==> config.mk <==
export PLATFORM = ihp-sg13g2
export DESIGN_NAME = fp_round_pack
export DESIGN_NICKNAME = d
export VERILOG_FILES = /design/src/rtl/fp_round_pack.sv
export SDC_FILE = /design/constraint.sdc
export NUM_CORES = 1
export LEC_CHECK = 0
export BUFFER_PORTS_ARGS = -buffer_cell sg13g2_buf_4
export CORE_MARGIN = 20
export CORE_UTILIZATION = 44
export CTS_BUF_LIST = sg13g2_buf_8 sg13g2_buf_16
export DETAILED_ROUTE_END_ITERATION = 8
export PLACE_DENSITY = 0.72
export REMOVE_ABC_BUFFERS = 1
export SLEW_MARGIN = 25
export SYNTH_ARGS = -nofsm -noshare
export SYNTH_HDL_FRONTEND = slang
export SYNTH_SLANG_ARGS = --single-unit
==> constraint.sdc <==
create_clock -name clk -period 1.3 [get_ports clk]
set_clock_uncertainty 0.2 [all_clocks]
set_input_delay 0.065 -clock clk [delete_from_list [all_inputs] [get_ports clk]]
set_output_delay 0.065 -clock clk [all_outputs]
set_load 0.02 [all_outputs]
==> src/rtl/fp_round_pack.sv <==
// Rounds an extended-precision product (sign/exp/frac + G,R,S) to bfloat16 with a
// selectable rounding mode, handling specials and overflow, behind a 2-stage valid/ready pipe.
module fp_round_pack #(
  parameter int EXP_WIDTH = 8,
  parameter int FRAC_BITS = 7,
  parameter int EXT_BITS  = 3
) (
  input  logic                                  clk,
  input  logic                                  rst_n,
  input  logic                                  in_valid,
  output logic                                  in_ready,
  input  logic [EXP_WIDTH+FRAC_BITS+EXT_BITS:0] in_z,
  input  logic [2:0]                            in_rnd,
  output logic                                  out_valid,
  input  logic                                  out_ready,
  output logic [EXP_WIDTH+FRAC_BITS:0]          out_z,
  output logic [7:0]                            out_status
);
  localparam int IN_W  = EXP_WIDTH + FRAC_BITS + EXT_BITS + 1;
  localparam int OUT_W = EXP_WIDTH + FRAC_BITS + 1;
  localparam logic [EXP_WIDTH-1:0] EXP_ALL1  = '1;
  localparam logic [EXP_WIDTH-1:0] EXP_MAXF  = EXP_ALL1 - 1'b1;
  localparam logic [FRAC_BITS-1:0] FRAC_ALL1 = '1;
  localparam int ST_ZERO = 0, ST_INF = 1, ST_INVALID = 2, ST_TINY = 3, ST_HUGE = 4, ST_INEXACT = 5;

  generate
    if (EXP_WIDTH != 8 || FRAC_BITS != 7 || EXT_BITS != 3) begin : g_param_check
      $fatal(1, "fp_round_pack supports only the bfloat16 geometry (8/7/3)");
    end
  endgenerate

  typedef enum logic [1:0] {CLS_NORM, CLS_ZERO, CLS_INF, CLS_NAN} cls_e;

  logic                 in_sign, in_g, in_r, in_s, in_grs, in_mant_nz;
  logic                 in_inc, in_ovf, in_inexact;
  logic [EXP_WIDTH-1:0] in_exp;
  logic [FRAC_BITS-1:0] in_frac;
  logic [2:0]           in_mode;
  cls_e                 in_cls;

  assign in_sign    = in_z[IN_W-1];
  assign in_exp     = in_z[IN_W-2 -: EXP_WIDTH];
  assign in_frac    = in_z[EXT_BITS +: FRAC_BITS];
  assign in_g       = in_z[EXT_BITS-1];
  assign in_r       = in_z[EXT_BITS-2];
  assign in_s       = |in_z[EXT_BITS-3:0];
  assign in_grs     = in_g | in_r | in_s;
  assign in_mant_nz = |in_z[FRAC_BITS+EXT_BITS-1:0];
  assign in_mode    = (in_rnd > 3'd4) ? 3'd0 : in_rnd;

  always_comb begin
    in_inc = 1'b0;
    case (in_mode)
      3'd0:    in_inc = in_g & (in_r | in_s | in_frac[0]);
      3'd2:    in_inc = ~in_sign & in_grs;
      3'd3:    in_inc = in_sign & in_grs;
      3'd4:    in_inc = in_g;
      default: in_inc = 1'b0;
    endcase
  end

  // Overflow is judged on the round-to-nearest magnitude, so the truncating
  // directions still report huge and clamp to max finite.
  assign in_ovf = (in_exp == EXP_MAXF) && (in_frac == FRAC_ALL1) && (in_inc || in_g);

  always_comb begin
    in_cls     = CLS_NORM;
    in_inexact = in_grs;
    if (in_exp == '0) begin
      in_cls     = CLS_ZERO;
      in_inexact = in_mant_nz;
    end else if (in_exp == EXP_ALL1) begin
      in_cls     = in_mant_nz ? CLS_NAN : CLS_INF;
      in_inexact = 1'b0;
    end
  end

  logic                 rdy_q, s2_ready, s1_load, s2_load;
  logic                 s1_valid_q, s1_valid_d, s2_valid_q, s2_valid_d;
  logic                 s1_sign_q, s1_sign_d, s1_inc_q, s1_inc_d;
  logic                 s1_ovf_q, s1_ovf_d, s1_inexact_q, s1_inexact_d;
  logic [EXP_WIDTH-1:0] s1_exp_q, s1_exp_d;
  logic [FRAC_BITS-1:0] s1_frac_q, s1_frac_d;
  logic [2:0]           s1_mode_q, s1_mode_d;
  cls_e                 s1_cls_q, s1_cls_d;
  logic [OUT_W-1:0]     out_z_q, out_z_d, pk_z;
  logic [7:0]           out_status_q, out_status_d, pk_status;
  logic [FRAC_BITS:0]   frac_sum;
  logic                 to_inf;

  assign s2_ready = ~s2_valid_q | out_ready;
  assign in_ready = rdy_q & (~s1_valid_q | s2_ready);
  assign s1_load  = in_valid & in_ready;
  assign s2_load  = s1_valid_q & s2_ready;

  always_comb begin
    s1_valid_d   = in_ready ? in_valid : s1_valid_q;
    s1_sign_d    = s1_load ? in_sign    : s1_sign_q;
    s1_exp_d     = s1_load ? in_exp     : s1_exp_q;
    s1_frac_d    = s1_load ? in_frac    : s1_frac_q;
    s1_inc_d     = s1_load ? in_inc     : s1_inc_q;
    s1_ovf_d     = s1_load ? in_ovf     : s1_ovf_q;
    s1_inexact_d = s1_load ? in_inexact : s1_inexact_q;
    s1_mode_d    = s1_load ? in_mode    : s1_mode_q;
    s1_cls_d     = s1_load ? in_cls     : s1_cls_q;
  end

  always_comb begin
    frac_sum  = {1'b0, s1_frac_q} + {{FRAC_BITS{1'b0}}, s1_inc_q};
    to_inf    = (s1_mode_q == 3'd0) | (s1_mode_q == 3'd4) |
                ((s1_mode_q == 3'd2) & ~s1_sign_q) | ((s1_mode_q == 3'd3) & s1_sign_q);
    pk_z      = '0;
    pk_status = '0;
    case (s1_cls_q)
      CLS_ZERO: begin
        pk_z                  = {s1_sign_q, {(EXP_WIDTH+FRAC_BITS){1'b0}}};
        pk_status[ST_ZERO]    = 1'b1;
        pk_status[ST_TINY]    = s1_inexact_q;
        pk_status[ST_INEXACT] = s1_inexact_q;
      end
      CLS_INF: begin
        pk_z              = {s1_sign_q, EXP_ALL1, {FRAC_BITS{1'b0}}};
        pk_status[ST_INF] = 1'b1;
      end
      CLS_NAN: begin
        pk_z                  = {1'b0, EXP_ALL1, 1'b1, {(FRAC_BITS-1){1'b0}}};
        pk_status[ST_INVALID] = 1'b1;
      end
      default: begin
        if (s1_ovf_q) begin
          pk_z                  = to_inf ? {s1_sign_q, EXP_ALL1, {FRAC_BITS{1'b0}}}
                                         : {s1_sign_q, EXP_MAXF, FRAC_ALL1};
          pk_status[ST_INF]     = to_inf;
          pk_status[ST_HUGE]    = 1'b1;
          pk_status[ST_INEXACT] = 1'b1;
        end else begin
          pk_z = {s1_sign_q, s1_exp_q + {{(EXP_WIDTH-1){1'b0}}, frac_sum[FRAC_BITS]},
                  frac_sum[FRAC_BITS-1:0]};
          pk_status[ST_INEXACT] = s1_inexact_q;
        end
      end
    endcase
  end

  always_comb begin
    s2_valid_d   = s2_ready ? s1_valid_q : s2_valid_q;
    out_z_d      = s2_load ? pk_z : out_z_q;
    out_status_d = s2_load ? pk_status : out_status_q;
  end

  always_ff @(posedge clk or negedge rst_n) begin
    if (!rst_n) begin
      rdy_q        <= 1'b0;
      s1_valid_q   <= 1'b0;
      s1_sign_q    <= 1'b0;
      s1_exp_q     <= '0;
      s1_frac_q    <= '0;
      s1_inc_q     <= 1'b0;
      s1_ovf_q     <= 1'b0;
      s1_inexact_q <= 1'b0;
      s1_mode_q    <= '0;
      s1_cls_q     <= CLS_NORM;
      s2_valid_q   <= 1'b0;
      out_z_q      <= '0;
      out_status_q <= '0;
    end else begin
      rdy_q        <= 1'b1;
      s1_valid_q   <= s1_valid_d;
      s1_sign_q    <= s1_sign_d;
      s1_exp_q     <= s1_exp_d;
      s1_frac_q    <= s1_frac_d;
      s1_inc_q     <= s1_inc_d;
      s1_ovf_q     <= s1_ovf_d;
      s1_inexact_q <= s1_inexact_d;
      s1_mode_q    <= s1_mode_d;
      s1_cls_q     <= s1_cls_d;
      s2_valid_q   <= s2_valid_d;
      out_z_q      <= out_z_d;
      out_status_q <= out_status_d;
    end
  end

  assign out_valid  = s2_valid_q;
  assign out_z      = out_z_q;
  assign out_status = out_status_q;
endmodule

==> impl_metrics.json, run 1 <==
{
  "outcome": "completed",
  "rr_startpoint": "out_valid",
  "yosysWarnings": 1,
  "layout_worst_path_cycle_share_pct": 96.5,
  "setup.worst_path.class": "input port to flop",
  "max_cap_viol_count": 0,
  "min_to": "out_status[2]",
  "io-pin-count": 52,
  "power_density_mw_per_mm2": 728,
  "antenna_left": 0,
  "report.final.slew_viol_count": 0,
  "crit_start_category": "input port",
  "cts.clk_slew.worst_paths_ns": 0.03,
  "initialDrtViolationCount": 93,
  "leakage_power_nw": 290,
  "crit_path_end_kind": "flop",
  "synth.lib_cells_used.distinct": 32,
  "path_max_fanout": 4,
  "parity_gate_share_of_the_synthesized_area_counting_xor_and_xnor_cells_pct": 2.21,
  "post_synth_main_area_contributors": "dfrbpq_1 52%, mux2_1 7.9%, o21ai_1 4.7%, nand2_1 3.8%, a21oi_1 3.2%",
  "max_freq_mhz": 797,
  "dpl.cell_count": 320,
  "numClockSinks": 49,
  "hold_class": "input port to flop",
  "cts.htree.levels": 3,
  "all_layer_gr_usage_pct": 6.29,
  "cts_tree": "done",
  "metal4WireLength_um": 85,
  "synth-seq-area-share_pct": 52.3,
  "detail_route.drc_violations": 0,
  "first_pass_grt_wire_length_mm": 14.1,
  "placed_cell_area_mm2": 0.00540,
  "r2r_end": "s1_inc_q",
  "dieWidth_um": 142,
  "setup_viol_count_final": 0,
  "port-buffer-count": 49,
  "dr.pass1.iters": 4,
  "cts_root_buf": "buf_8",
  "cpMaxStageDelayCell": "dlygate4sd3_1",
  "slowest_delay_ns": 0.38,
  "well_tap_count": 0,
  "vias_per_cell": 5.95,
  "synth_top_area_share_pct": 52.3,
  "cp_common_cell": "dlygate4sd3_1",
  "metal3_wirelength_mm": 3.85,
  "routabilityCongestion": 0.489,
  "rows": 26,
  "initial_core_util_pct": 45.9,
  "clkLatencyLatePin_ns": 0.18,
  "syn-instance-count": 255,
  "final_layout_size_suffix_gt1_share_pct": 21.3,
  "worstRegToRegCells": 5,
  "slew_headroom_pct": 85.9,
  "most-common-layout-cells": "51 x buf_4, 47 x dfrbpq_1, 24 x nand2_1, 24 x o21ai_1, 24 x dlygate4sd3_1",
  "final-hold-violation-count": 0,
  "finalNonFillerCells": 362,
  "largest_family_of_logic_cells_by_synthesized_area": "simple AND/OR/NAND/NOR gates",
  "yosys.area_share.simple_pct": 22.9,
  "antenna-diode-count": 0,
  "layout.nets": 383,
  "min_delay_path_depth": 4,
  "netlist_area_mm2": 0.00459,
  "placeableCoreArea_mm2": 0.0100,
  "via_count_of_the_first_global_routing_pass": 2205,
  "vias": 2153,
  "cts-root-to-sink-buffers": 2,
  "flow.area_growth_from_synthesis_pct": 32.3,
  "crit_chain": "dlygate4sd3_1 -> buf_4 -> inv_1 -> nand2_1 -> dlygate4sd3_1 -> o21ai_1",
  "route.layer.metal2.wl_mm": 5.05,
  "cp_data_required_time_ns": 1.15,
  "fin_crit_ns": 1.25,
  "detailed_place_hpwl_mm": 6.85,
  "grt_max_degree": 9,
  "synth_compound_gate_area_share_pct": 10.5,
  "die_height_um": 142,
  "ys_ff_latch": 49,
  "fanout_violations": 0,
  "avgSynthCellArea_um2": 18.0,
  "grt_overflow_total": 0,
  "tightestPinTransition_ns": 0.355,
  "ff2ff_setup_slack_ns": 0.07,
  "initial_antenna_violation_count": 0,
  "cts_made_buffers": 9,
  "routed_wirelength_mm": 8.98,
  "die-area_mm2": 0.0202,
  "critical_path_arrival_ns": 1.10,
  "vdd_ir_drop_max_mv": 5.39,
  "final_common_cell": "buf_4",
  "final_design_area_no_fill_mm2": 0.00608,
  "yosysTopAreaCell": "dfrbpq_1",
  "routed_wire_per_std_cell_um": 24.8,
  "post_synth_mux_area_share_pct": 7.90,
  "hold_path.startpoint": "out_ready"
}
-- area by class of cell --
type | instances | area (µm²)
Clock buffer | 9 | 212
Clock inverter | 7 | 38.1
Tie cell | 3 | 21.8
Sequential cell | 49 | 2400
Timing Repair Buffer | 103 | 1350
Inverter | 10 | 54.4
Fill cell | 521 | 3920
Multi-Input combinational cell | 181 | 2000
-- registers in the layout (all words and copies together), names as in the netlist --
register,flops
out_z,16
out_status,6
s1_inc_q,1
s1_ovf_q,1
s1_inexact_q,1
s1_cls_q,2
out_valid,1
s1_exp_q,8
s1_mode_q,3
s1_valid_q,1
rdy_q,1
s1_sign_q,1
s1_frac_q,7
-- where the power goes --
part / total [mW] / internal (mW) / switching, mW
clock: 0.894 / 0.525 / 0.368
sequential: 2.63 / 2.46 / 0.166
combinational: 0.903 / 0.478 / 0.425
-- synth_stat cells --
library cell	n
dfrbpq_1	49
nand2_1	24
o21ai_1	24
mux2_1	20
a21oi_1	16
inv_1	10
nand3_1	10
nand4_1	8
nor2b_1	8
nor3_1	8
a21o_1	7
buf_1	7
xnor2_1	7
and2_1	5
nor2_1	5
nor4_1	5
or2_1	5
and4_1	4
buf_4	4
nand2b_1	4
nand3b_1	4
nor4_2	3
or4_1	3
a221oi_1	2
and3_1	2
buf_2	2
nand2_2	2
nor3_2	2
or3_1	2
nand2b_2	1
tiehi	1
tielo	1
-- what timing repair did --
action | 4_1_cts | 5_1_grt
hold buffers | 24 | 0
setup buffers | 0 | 2
endpoints found under the setup margin | 0 | 20
endpoints found under the hold margin | 26 | 0
resized for setup | 0 | 7
-- metrics by stage --
| step | power, mW | hold WS (ns) | utilization [%] | setup slack, ns | TNS [ns] |
|---|---|---|---|---|---|
| after CTS | 4.46 | 0.0237 | 60.4 | 0.00554 | 0 |
| after global routing | 4.61 | 0.0457 | 60.8 | -0.00200 | -0.00200 |
| after floorplan | 3.04 | -0.0380 | - | -0.184 | -1.01 |
| after global placement | 3.48 | 0.0462 | 54.0 | 0.0749 | 0 |
| final | 4.42 | 0.0401 | 60.8 | 0.0461 | 0 |
| after detailed placement | 3.51 | 0.0459 | 54.0 | 0.0565 | 0 |
-- layer usage --
metal / up-vias / GRT usage (%) / part of all wire, %
Metal1: 1156 / - / -
Metal2: 977 / 16.5 / 56
Metal3: 20 / 9.52 / 43
Metal4: 0 / 0 / 0.95
Metal5: - / 0 / 0
-- worst max-delay path, delay by kind of cell --
kind / cells / cell delay (ns)
buf+inv: 4 / 0.90
compound gates: 1 / 0.08
simple gates: 1 / 0.06
-- worst max path at each step --
| stage | start | to | cells after the start |
|---|---|---|---|
| finish | in_rnd[2] | s1_mode_q[0] | 6 |
| global route | out_valid | s1_inc_q | 5 |
| CTS | in_z[14] | s1_cls_q[0] | 6 |
| detailed placement | s1_frac_q[0] | out_z[6] | 6 |
| global placement | s1_frac_q[0] | out_z[6] | 6 |
| floorplan | s1_frac_q[0] | out_z[13] | 4 |
-- cell families after synthesis --
logic type / count (synthesis)
AOI/OAI and AO/OA: 49
muxes: 20
DFF: 49
buffers and inverters: 23
other: 2
xor gates and xnor gates: 7
and+or+nand+nor: 105
Power figures use the tool's default switching activity.
==> run 2, diff against run 1 <==
--- a/config.mk
+++ b/config.mk
@@ -10,7 +10,7 @@
 export CORE_UTILIZATION = 44
 export CTS_BUF_LIST = sg13g2_buf_8 sg13g2_buf_16
 export DETAILED_ROUTE_END_ITERATION = 8
-export PLACE_DENSITY = 0.72
+export PLACE_DENSITY_LB_ADDON = 0.08
 export REMOVE_ABC_BUFFERS = 1
 export SLEW_MARGIN = 25
 export SYNTH_ARGS = -nofsm -noshare
==> constraint.sdc (replaced) <==
create_clock -name clk -period 1.39 [get_ports clk]
set_clock_uncertainty 0.2 [all_clocks]
set_input_delay 0.0695 -clock clk [delete_from_list [all_inputs] [get_ports clk]]
set_output_delay 0.0695 -clock clk [all_outputs]
set_load 0.02 [all_outputs]
==> run 2 against run 1 <==
Global-route usage fell by 0.076 points; power fell by 6.6%; combinational power fell by 8.5%; hold slack got worse by 0.018 ns; final area fell by 1.1%; count of clock-buffer cells in the layout did not move; critical path depth did not move; sequential power fell by 7%; setup slack improved by 0.0088 ns; critical path type unchanged; utilization fell by 0.65 points; wire length fell by 0.71%; die area did not move.
==> impl_metrics.json, run 2 (synthesis results as in run 1) <==
{
  "cts.htree.levels": 3,
  "layout_worst_path_cycle_share_pct": 96.1,
  "setup.worst_path.class": "input port to flop",
  "fanout_violations": 0,
  "use_metal3_pct": 10.7,
  "route.layer.metal2.wl_mm": 4.50,
  "first_pass_grt_wire_length_mm": 13.9,
  "detail_route.drc_violations": 0,
  "max_cap_viol_count": 0,
  "clock_power_share_pct": 20.6,
  "final_common_cell": "buf_4",
  "routed_wirelength_mm": 8.91,
  "placed_cell_area_mm2": 0.00539,
  "comb_power_share_pct": 20.0,
  "well_tap_count": 0,
  "critical_path_arrival_ns": 1.18,
  "routabilityCongestion": 0.523,
  "rows": 26,
  "flow.area_growth_from_synthesis_pct": 30.8,
  "path_max_fanout": 8,
  "rsz0062_at_grt": "false",
  "setup_viol_count_final": 0,
  "metal4WireLength_um": 45,
  "post_cts_setup_bufs": 0,
  "final_design_area_no_fill_mm2": 0.00601,
  "final.fill_count": 532,
  "grt_overflow_total": 0,
  "numClockSinks": 49,
  "leakage_power_nw": 292,
  "antenna-diode-count": 0,
  "all_layer_gr_usage_pct": 6.21,
  "vias": 2129,
  "globalRoutemetal2Util_pct": 14.6,
  "power_density_mw_per_mm2": 687,
  "grt_max_degree": 9,
  "outcome": "completed",
  "detailed_place_hpwl_mm": 7.00,
  "die-area_mm2": 0.0202,
  "cts_root_buf": "buf_8",
  "vias_per_cell": 5.98,
  "hold_class": "input port to async pin",
  "cts_made_buffers": 9,
  "largest_reg_flops": 16,
  "antenna_left": 0,
  "dieWidth_um": 142,
  "metal3_wirelength_mm": 4.36,
  "p_int_mw": 3.23,
  "grtUsagemetal4_pct": 0,
  "routed_wire_per_std_cell_um": 25.0,
  "crit_path_end_kind": "flop",
  "tns_ns": 0,
  "vdd_ir_drop_max_mv": 11.4,
  "cp_data_required_time_ns": 1.23,
  "tightestPinTransition_ns": 0.310,
  "layout.nets": 377,
  "fin_crit_ns": 1.34,
  "final-hold-violation-count": 0,
  "final_layout_size_suffix_gt1_share_pct": 20.5,
  "slew_headroom_pct": 87.6,
  "clkLatencyLatePin_ns": 0.17,
  "crit_start_category": "input port",
  "most-common-layout-cells": "50 x buf_4, 49 x dfrbpq_1, 24 x nand2_1, 24 x o21ai_1, 23 x dlygate4sd3_1",
  "cts_tree": "done",
  "placeableCoreArea_mm2": 0.0100,
  "cts.clk_slew.worst_paths_ns": 0.03,
  "busiest_layer": "Metal2",
  "initial_antenna_violation_count": 0,
  "p_sw_mw": 0.900,
  "max_freq_mhz": 749,
  "sequentialPowerShare_pct": 59.4,
  "initialDrtViolationCount": 76,
  "via_count_of_the_first_global_routing_pass": 2216,
  "initial_core_util_pct": 45.9,
  "port-buffer-count": 49,
  "die_height_um": 142,
  "io-pin-count": 52,
  "report.final.slew_viol_count": 0,
  "dr.pass1.iters": 4,
  "cts-root-to-sink-buffers": 2,
  "switching_share_pct": 21.8
}
==> run 2: critical path: stages <==
cell,delay [ns]
dlygate4sd3_1,0.35
buf_4,0.10
nand2b_2,0.10
nand2_2,0.12
or4_1,0.33
o21ai_1,0.11
==> run 2: per-layer routing <==
| layer | up-vias | part of all wire (%) |
|---|---|---|
| Metal5 | - | 0 |
| Metal1 | 1141 | - |
| Metal2 | 969 | 51 |
| Metal4 | 0 | 0.50 |
| Metal3 | 19 | 49 |
==> run 2: cell type report <==
class / instances / area, µm² / area share (%)
sequential: 49 / 2400 / 39.9
multi-input combinational: 181 / 2000 / 33.2
timing repair buffer: 97 / 1290 / 21.4
clock buffer: 9 / 212 / 3.53
inverter: 10 / 54.4 / 0.906
clock inverter: 7 / 38.1 / 0.634
tie: 3 / 21.8 / 0.362
==> run 2: worst paths after layout <==
check / endpoint / start / cells past startpoint / slack, ns
worst max-delay path: out_z[0] / out_ready / 6 / 0.05
worst min-delay path: s1_cls_q[0] / rst_n / 2 / 0.02
worst max register to register: out_z[7] / s1_frac_q[0] / 6 / 0.08
worst min register to register: out_status[1] / out_status[1] / 2 / 0.08
max in group asynchronous: out_z[8] / rst_n / 3 / 0.66
min in group clk: s1_inc_q / in_z[1] / 5 / 0.06
==> run 2: metrics by stage <==
step           std cells  worst slack [ns]  total power, mW  utilization [%]  hold WS (ns)
2_1_floorplan        243           -0.0940             2.84                -       -0.0335
3_3_place_gp         317             0.148             3.26             53.8        0.0524
3_5_place_dp         317             0.109             3.27             53.8        0.0550
4_1_cts              356            0.0559             4.16             60.1        0.0163
5_1_grt              356           0.00694             4.31             60.1        0.0201
6_report             356            0.0549             4.13             60.1        0.0218
==> run 2: power groups by stage <==
stage	Clock, mW	Sequential [mW]	Combinational [mW]
after floorplan	0	2.54	0.307
after global placement	0	2.47	0.791
after detailed placement	0	2.47	0.796
after CTS	0.866	2.46	0.840
after global routing	0.916	2.49	0.902
final	0.852	2.45	0.826
==> run 2: timing repair <==
item,in CTS,in global routing
endpoints found under the hold margin,24,0
hold buffers,23,0
resized for setup,0,0
==> run 3, diff against run 2 <==
--- a/config.mk
+++ b/config.mk
@@ -6,11 +6,12 @@
 export NUM_CORES = 1
 export LEC_CHECK = 0
 export BUFFER_PORTS_ARGS = -buffer_cell sg13g2_buf_4
+export CORE_ASPECT_RATIO = 0.9
 export CORE_MARGIN = 20
 export CORE_UTILIZATION = 44
 export CTS_BUF_LIST = sg13g2_buf_8 sg13g2_buf_16
 export DETAILED_ROUTE_END_ITERATION = 8
-export PLACE_DENSITY_LB_ADDON = 0.08
+export PLACE_DENSITY = 0.77
 export REMOVE_ABC_BUFFERS = 1
 export SLEW_MARGIN = 25
 export SYNTH_ARGS = -nofsm -noshare
==> run 3 against run 2 <==
Via count is 1.6% higher; largest cell class unchanged; hold slack improved by 0.049 ns; setup slack worse by 0.026 ns; wire length grew 4.2%; non-clock buffer count grew 5; combinational power grew 3.5%; critical endpoint is now s1_exp_q[7].
==> impl_metrics.json, run 3 (synthesis results as in run 1) <==
{
  "outcome": "completed",
  "max_freq_mhz": 735,
  "antenna-diode-count": 0,
  "final_layout_size_suffix_gt1_share_pct": 20.5,
  "initial_antenna_violation_count": 0,
  "metal4WireLength_um": 115,
  "crit_path_end_kind": "flop",
  "first_pass_grt_wire_length_mm": 14.8,
  "die_height_um": 137,
  "cts_tree": "done",
  "io-pin-count": 52,
  "seqCellArea_mm2": 0.00240,
  "initial_core_util_pct": 47.1,
  "final_common_cell": "buf_4",
  "hold_class": "input port to flop",
  "clkLatencyLatePin_ns": 0.18,
  "slew_headroom_pct": 87.7,
  "cts-root-to-sink-buffers": 2,
  "cp_data_required_time_ns": 1.24,
  "antenna_left": 0,
  "layout.nets": 382,
  "routabilityCongestion": 0.539,
  "metal3_wirelength_mm": 4.42,
  "grt_overflow_total": 0,
  "detail_route.drc_violations": 0,
  "largest_reg_flops": 16,
  "p_sw_mw": 0.908,
  "cts_root_buf": "buf_8",
  "numClockSinks": 49,
  "placeableCoreArea_mm2": 0.00975,
  "whs_ns": 0.0705,
  "report.final.slew_viol_count": 0,
  "flow.area_growth_from_synthesis_pct": 31.7,
  "p_int_mw": 3.24,
  "ff2ff_setup_slack_ns": 0.12,
  "cts.htree.levels": 3,
  "final-hold-violation-count": 0,
  "placed_cell_area_mm2": 0.00541,
  "cts.clk_slew.worst_paths_ns": 0.03,
  "dr.pass1.iters": 4,
  "route.layer.metal2.wl_mm": 4.76,
  "finalNonFillerCells": 361,
  "comb_power_share_pct": 20.6,
  "dpl.cell_count": 320,
  "detailed_place_hpwl_mm": 7.20,
  "via_count_of_the_first_global_routing_pass": 2300,
  "setup_viol_count_final": 0,
  "vias": 2162,
  "critical_path_arrival_ns": 1.21,
  "vias_per_cell": 5.99,
  "port-buffer-count": 49,
  "rows": 24,
  "final_design_area_no_fill_mm2": 0.00605,
  "fin_crit_ns": 1.36,
  "max_cap_viol_count": 0,
  "initialDrtViolationCount": 127,
  "power_density_mw_per_mm2": 686,
  "die-area_mm2": 0.0202,
  "vdd_ir_drop_max_mv": 5.98,
  "dieWidth_um": 148,
  "most-common-layout-cells": "50 x buf_4, 49 x dfrbpq_1, 24 x nand2_1, 24 x o21ai_1, 23 x dlygate4sd3_1",
  "final.fill_count": 478,
  "path_max_fanout": 8,
  "crit_start_category": "input port",
  "layout_worst_path_cycle_share_pct": 97.9,
  "grt_max_degree": 9,
  "well_tap_count": 0,
  "fanout_violations": 0,
  "routed_wirelength_mm": 9.29,
  "tightestPinTransition_ns": 0.308,
  "leakage_power_nw": 280,
  "cts_made_buffers": 9,
  "combined_area_of_the_multi_input_logic_cells_mm2": 0.00200,
  "clock_power_share_pct": 20.4,
  "setup.worst_path.class": "input port to flop",
  "routed_wire_per_std_cell_um": 25.7,
  "all_layer_gr_usage_pct": 6.49,
  "switching_share_pct": 21.9,
  "power_mw": 4.15,
  "sequentialPowerShare_pct": 59.0
}
-- run 3: cell count changes in the layout (fill, tap and decap cells not counted), sizes merged --
cell / delta
buf: +5
-- run 3: worst max-delay path, stage by stage --
cell,delay [ns]
dlygate4sd3_1,0.36
buf_4,0.09
nand3b_1,0.20
nand2_2,0.13
buf_2,0.17
mux2_1,0.19
-- run 3: stage by stage --
stage | setup WS [ns] | util (%) | setup TNS (ns)
2_1_floorplan | -0.0940 | - | -0.271
3_3_place_gp | 0.155 | 55.4 | 0
3_5_place_dp | 0.130 | 55.4 | 0
4_1_cts | 0.0318 | 61.8 | 0
5_1_grt | -0.0180 | 62.0 | -0.0345
6_report | 0.0293 | 62.0 | 0
-- run 3: path summary, 6_finish.rpt --
kind / startpoint / end / depth (start not counted)
setup / recovery: out_ready / s1_exp_q[7] / 6
min in group asynchronous: rst_n / s1_sign_q / 2
max in group asynchronous: rst_n / out_z[3] / 4
hold / removal: in_z[1] / s1_inc_q / 5
hold reg to reg: out_z[5] / out_z[5] / 2
setup reg to reg: out_valid / s1_exp_q[7] / 4
-- run 3: area by class of cell --
type	count	share of cell area [%]
inverter	10	0.900
multi-input combinational	181	33.0
timing repair buffer	102	21.9
clock buffer	9	3.51
clock inverter	7	0.630
tie	3	0.360
sequential	49	39.7
-- run 3: layer usage --
metal / global-route usage (%) / part of all wire (%) / up-vias
Metal5: 0 / 0 / -
Metal4: 0 / 1.2 / 0
Metal3: 10.9 / 48 / 17
Metal2: 15.5 / 51 / 998
Metal1: - / - / 1147
-- run 3: power by group through the flow --
stage | clock [mW] | sequential, mW | combinational, mW
global route | 0.912 | 2.48 | 0.937
global placement | 0 | 2.46 | 0.804
detailed placement | 0 | 2.47 | 0.820
floorplan | 0 | 2.54 | 0.307
finish | 0.845 | 2.45 | 0.855
CTS | 0.865 | 2.45 | 0.865
-- run 3: timing repair --
item,4_1_cts,5_1_grt
setup endpoints to repair,0,14
setup buffers,0,2
hold buffers,23,0
resized for setup,0,1
endpoints found under the hold margin,27,0
